$ cat config.mk
export PLATFORM = asap7
export DESIGN_NAME = alu_operand_sequencer
export DESIGN_NICKNAME = d
export VERILOG_FILES = /design/src/rtl/alu_seq_pkg.sv /design/src/rtl/alu_operand_sequencer.sv
export SDC_FILE = /design/constraint.sdc
export NUM_CORES = 1
export LEC_CHECK = 0
export BUFFER_PORTS_ARGS = -buffer_cell BUFx2_ASAP7_75t_R
export CAP_MARGIN = 25
export CORE_AREA = 1 1 9.2 9.4
export CORNER = TC
export DETAILED_ROUTE_END_ITERATION = 12
export DIE_AREA = 0 0 10.2 10.4
export HOLD_SLACK_MARGIN = 8.0
export PLACE_DENSITY = 0.79
export SLEW_MARGIN = 20
export SYNTH_ARGS = -nofsm -noshare
export SYNTH_HDL_FRONTEND = slang
export SYNTH_SLANG_ARGS = --single-unit
$ cat constraint.sdc
# times in ps, capacitances in fF
create_clock -name clk -period 225 [get_ports clk]
set_clock_uncertainty 15 [all_clocks]
set_input_delay 33.75 -clock clk [delete_from_list [all_inputs] [get_ports clk]]
set_output_delay 33.75 -clock clk [all_outputs]
set_load 10 [all_outputs]
$ cat src/rtl/alu_seq_pkg.sv
// Shared definitions for the ALU operand sequencer: FSM state encodings,
// ALU opcode values and flag bit positions within the {N,Z,C,V,P} vector.
package alu_seq_pkg;

  typedef enum logic [2:0] {
    ST_WAIT_A  = 3'd0,
    ST_WAIT_B  = 3'd1,
    ST_WAIT_OP = 3'd2,
    ST_EXEC    = 3'd3,
    ST_SHOW    = 3'd4
  } alu_seq_state_e;

  localparam logic [1:0] OP_SUB = 2'd0;
  localparam logic [1:0] OP_ADD = 2'd1;
  localparam logic [1:0] OP_OR  = 2'd2;
  localparam logic [1:0] OP_AND = 2'd3;

  localparam int FLG_N = 4;
  localparam int FLG_Z = 3;
  localparam int FLG_C = 2;
  localparam int FLG_V = 1;
  localparam int FLG_P = 0;

endpackage

$ cat src/rtl/alu_operand_sequencer.sv
// Collects A, B and opcode from switches, drives the external ALU and latches its
// result. Optional macro ALU_SEQ_CHAIN_EN: enter in SHOW feeds result back as A.
module alu_operand_sequencer
  import alu_seq_pkg::*;
#(
  parameter int M     = 8,
  parameter int CNT_W = 8
) (
  input  logic             clk,
  input  logic             rst_n,
  input  logic [M-1:0]     data_in,
  input  logic             enter,
  input  logic             undo,
  output logic [M-1:0]     alu_a,
  output logic [M-1:0]     alu_b,
  output logic [1:0]       alu_opcode,
  input  logic [M-1:0]     alu_result,
  input  logic [4:0]       alu_flags,
  output logic [M-1:0]     result,
  output logic [4:0]       flags,
  output logic             result_valid,
  output logic [2:0]       stage,
  output logic [M-1:0]     display,
  output logic [CNT_W-1:0] op_count
);

  alu_seq_state_e   state_q, state_d;
  logic [M-1:0]     a_q, a_d;
  logic [M-1:0]     b_q, b_d;
  logic [1:0]       op_q, op_d;
  logic [M-1:0]     res_q, res_d;
  logic [4:0]       flg_q, flg_d;
  logic             rv_q, rv_d;
  logic [CNT_W-1:0] cnt_q, cnt_d;

  always_ff @(posedge clk or negedge rst_n) begin
    if (!rst_n) begin
      state_q <= ST_WAIT_A;
      a_q     <= '0;
      b_q     <= '0;
      op_q    <= '0;
      res_q   <= '0;
      flg_q   <= '0;
      rv_q    <= 1'b0;
      cnt_q   <= '0;
    end else begin
      state_q <= state_d;
      a_q     <= a_d;
      b_q     <= b_d;
      op_q    <= op_d;
      res_q   <= res_d;
      flg_q   <= flg_d;
      rv_q    <= rv_d;
      cnt_q   <= cnt_d;
    end
  end

  // Undo always takes priority over a simultaneous enter.
  always_comb begin
    state_d = state_q;
    a_d     = a_q;
    b_d     = b_q;
    op_d    = op_q;
    res_d   = res_q;
    flg_d   = flg_q;
    rv_d    = rv_q;
    cnt_d   = cnt_q;
    case (state_q)
      ST_WAIT_A: begin
        if (!undo && enter) begin
          a_d     = data_in;
          state_d = ST_WAIT_B;
        end
      end
      ST_WAIT_B: begin
        if (undo) begin
          state_d = ST_WAIT_A;
        end else if (enter) begin
          b_d     = data_in;
          state_d = ST_WAIT_OP;
        end
      end
      ST_WAIT_OP: begin
        if (undo) begin
          state_d = ST_WAIT_B;
        end else if (enter) begin
          op_d    = data_in[1:0];
          state_d = ST_EXEC;
        end
      end
      ST_EXEC: begin
        res_d   = alu_result;
        flg_d   = alu_flags;
        rv_d    = 1'b1;
        cnt_d   = cnt_q + CNT_W'(1);
        state_d = ST_SHOW;
      end
      ST_SHOW: begin
        if (undo) begin
          rv_d    = 1'b0;
          state_d = ST_WAIT_OP;
        end else if (enter) begin
          rv_d    = 1'b0;
`ifdef ALU_SEQ_CHAIN_EN
          a_d     = res_q;
          state_d = ST_WAIT_B;
`else
          state_d = ST_WAIT_A;
`endif
        end
      end
      default: state_d = ST_WAIT_A;
    endcase
  end

  assign alu_a        = a_q;
  assign alu_b        = b_q;
  assign alu_opcode   = op_q;
  assign result       = res_q;
  assign flags        = flg_q;
  assign result_valid = rv_q;
  assign op_count     = cnt_q;
  assign stage        = state_q;
  assign display      = (state_q == ST_SHOW) ? res_q : data_in;

endmodule

==> run summary <==
status: finished, violations left
violated checks: setup timing
Clk Latency, worst-skew pair: 54 ps
R2R Setup Slk: -37 ps
delay-heaviest family, CP: flip-flops
Post-synth top flop: DFFASRHQNx1
Max stage delay on crit path: 76 ps
DR pass1 iterations: 4
nets: 448
register area share after synthesis: 53.8%
Setup TNS: -1847 ps
Iter 0 DRT Violations: 36
Slowest-stage cell, CP: DFFASRHQNx1
clock slew at reported path FFs: 36 ps
Final Max Tran Viols: 0
final setup vio count: 56
pin count of the biggest net entering global routing: 24
die width: 10.2 microns
LEAKAGE: 0.0500 uW
commonest non-fill, non-tap cell in the layout: BUFx2
main area contributors after synthesis: DFFASRHQNx1 (54%), AND2x2 (7.5%), AO21x1 (7.2%), OA21x2 (6.7%), INVx1 (6.3%)
crit path cell chain: NAND2x2, NOR2x2, AND2x2, AO21x2, BUFx6f
Final Cycle Share: 135%
total global-route track usage: 8.30%
Fin. Hold Viols: 0
Yosys top cell area share: 53.8%
CP Class: reg2out
# DRC: 0
M3 WL: 420 microns
clock sinks: 43
pwr dens: 26,200 nW/um^2
number of cells on the critical path: 5
Synth cell types: 23
maximum VDD drop: 5.82 mV
RePlAce Congestion: 0.541
#FFs+latches synth: 43
HPWL after detailed placement: 482 microns
Mapped Cells: 213
CTS Buf Count: 5
area leader, netlist: DFFASRHQNx1
mean post-synth cell area: 0.142 sq um
WL per Instance: 1.60 microns
I/O Pins: 76
crit path DAT: 256 ps
M4 wire length: 81 microns
Routed Antenna Nets: 0
Final WS setup: -79.6 ps
maximum fanout along the worst path: 5
Core Area: 66.0 sq um
Tot Pwr: 1360 uW
share of cells above drive strength 1: 61.9%
buffer and inverter count on the worst path: 1
via count of the first global-routing pass: 2,508
share of flip-flops with an asynchronous set or reset: 100%
via count: 2,693
first-pass GRT wire length: 1120 microns
crit path time final: 305 ps
Synth warnings: 1
Cell Area, Synth: 30.3 sq um
Least-Margin Pin Slew: 88.8 ps
HP Class: in2reg
Overflow after GRT: 0
critical path endpoint category: output pin
Slew headroom: 72.3%
reg2reg path depth: 6
startpoint types: register
vias per cell: 5.58
ANT cells: 0
P&R area growth vs syn: 72.1%
Site Rows: 30
Routed WL: 773 microns
RSZ-0062 raised after global routing: true
CTS Buffer Depth: 2
CTS tree: built
Root Driver: BUFx2
wire length on M2: 231 microns
Die Area: 106 sq um
Max Fclk: 3.28 GHz
Port-buffer cells: 75
starting density of the core: 45.9%
Die H: 10.4 microns
most frequent cells in the layout: BUFx2 (74), BUFx3 (56), DFFASRHQNx1 (43), TIEHIx1 (43), BUFx6f (35)
hold path cells: 4
Max Cap Viol: 0
Hold Slack: 11.2 ps
H-tree depth: 2
CP required: 176 ps
==> report_power, final <==
| group | internal (uW) | switching [uW] | leakage [uW] | total [uW] |
|---|---|---|---|---|
| logic | 341 | 527 | 0.0417 | 869 |
| clock network | 56.1 | 68.6 | 0.000887 | 125 |
| registers | 327 | 44.8 | 0.00737 | 371 |
| total | 724 | 641 | 0.0500 | 1360 |
==> worst register-to-register path, delay by kind of cell, from the launching register on <==
family / cells / stage delay, ps
AND/OR/NAND/NOR: 3 / 80
flip-flops: 1 / 74
buffers and inverters: 2 / 55
AO/OA/AOI/OAI: 1 / 23
==> layer usage <==
layer  track usage [%]  vias to the layer above  share of wire [%]
M1                   -                     1029                  -
M5                3.53                        0                5.2
M6                   0                        0                  0
M4                3.69                       49                 10
M7                   0                        -                  0
M3                17.5                      170                 54
M2                15.9                     1445                 30
==> logic make-up (layout without fill, tap and decap cells) <==
group,Yosys count,after routing,synth area share [%]
AND/OR/NAND/NOR,63,65,18.9
AO/OA/AOI/OAI,47,47,14.7
buffers and inverters,53,219,9.19
XOR/XNOR,6,6,3.27
other,1,43,0.144
flip-flops,43,43,53.8
==> repair_timing <==
item | CTS | global route
pin swaps | 18 | 22
gates resized for setup | 83 | 75
endpoints found under the setup margin | 67 | 93
setup buffers | 21 | 14
endpoints found under the hold margin | 53 | 9
gates cloned | 2 | 3
hold buffers | 36 | 9
==> per-stage QoR <==
stage	setup slack (ps)	area [sq um]	util (%)	cells
floorplan	-35.2	33.1	-	255
global placement	-29.0	40.4	61.2	395
detailed placement	-33.6	40.4	61.2	395
CTS	-79.5	48.1	72.8	460
global route	-89.6	52.2	79.0	483
finish	-79.6	52.2	79.0	483
==> Yosys cell counts, types with 3 or more instances <==
cell	n
INVx1	44
NAND2x1	20
OA21x2	20
NOR2x1	3
AND2x2	26
XNOR2x2	4
OR4x1	3
BUFx3	4
OR3x1	5
AO21x1	25
DFFASRHQNx1	43
==> flip-flops by register name (all words and copies together) (netlist names) <==
signal and cells:
flags 5, alu_opcode 2, op_count 8, result 8, alu_a 8, stage 3, result_valid 1, alu_b 8
==> final timing paths <==
kind                                      endpoint                     from
max                                     display[3]     stage[0]$_DFFE_PN0P_
min                          result[6]$_DFFE_PN0P_            alu_result[6]
max reg2reg                   alu_a[1]$_DFFE_PN0P_     stage[1]$_DFFE_PN0P_
min reg2reg                op_count[7]$_DFFE_PN0P_  op_count[7]$_DFFE_PN0P_
max in group asynchronous     alu_a[1]$_DFFE_PN0P_                    rst_n
min in group asynchronous     alu_b[3]$_DFFE_PN0P_                    rst_n
==> cell type report <==
class | count | area, sq um
Clock buffer | 7 | 0.744
Fill cell | 292 | 13.9
Inverter | 45 | 2.29
Multi-Input combinational cell | 118 | 13.1
Sequential cell | 43 | 16.3
Tap cell | 60 | 1.75
Tie cell | 43 | 1.88
Timing Repair Buffer | 167 | 16.1
Power figures use the tool's default switching activity.
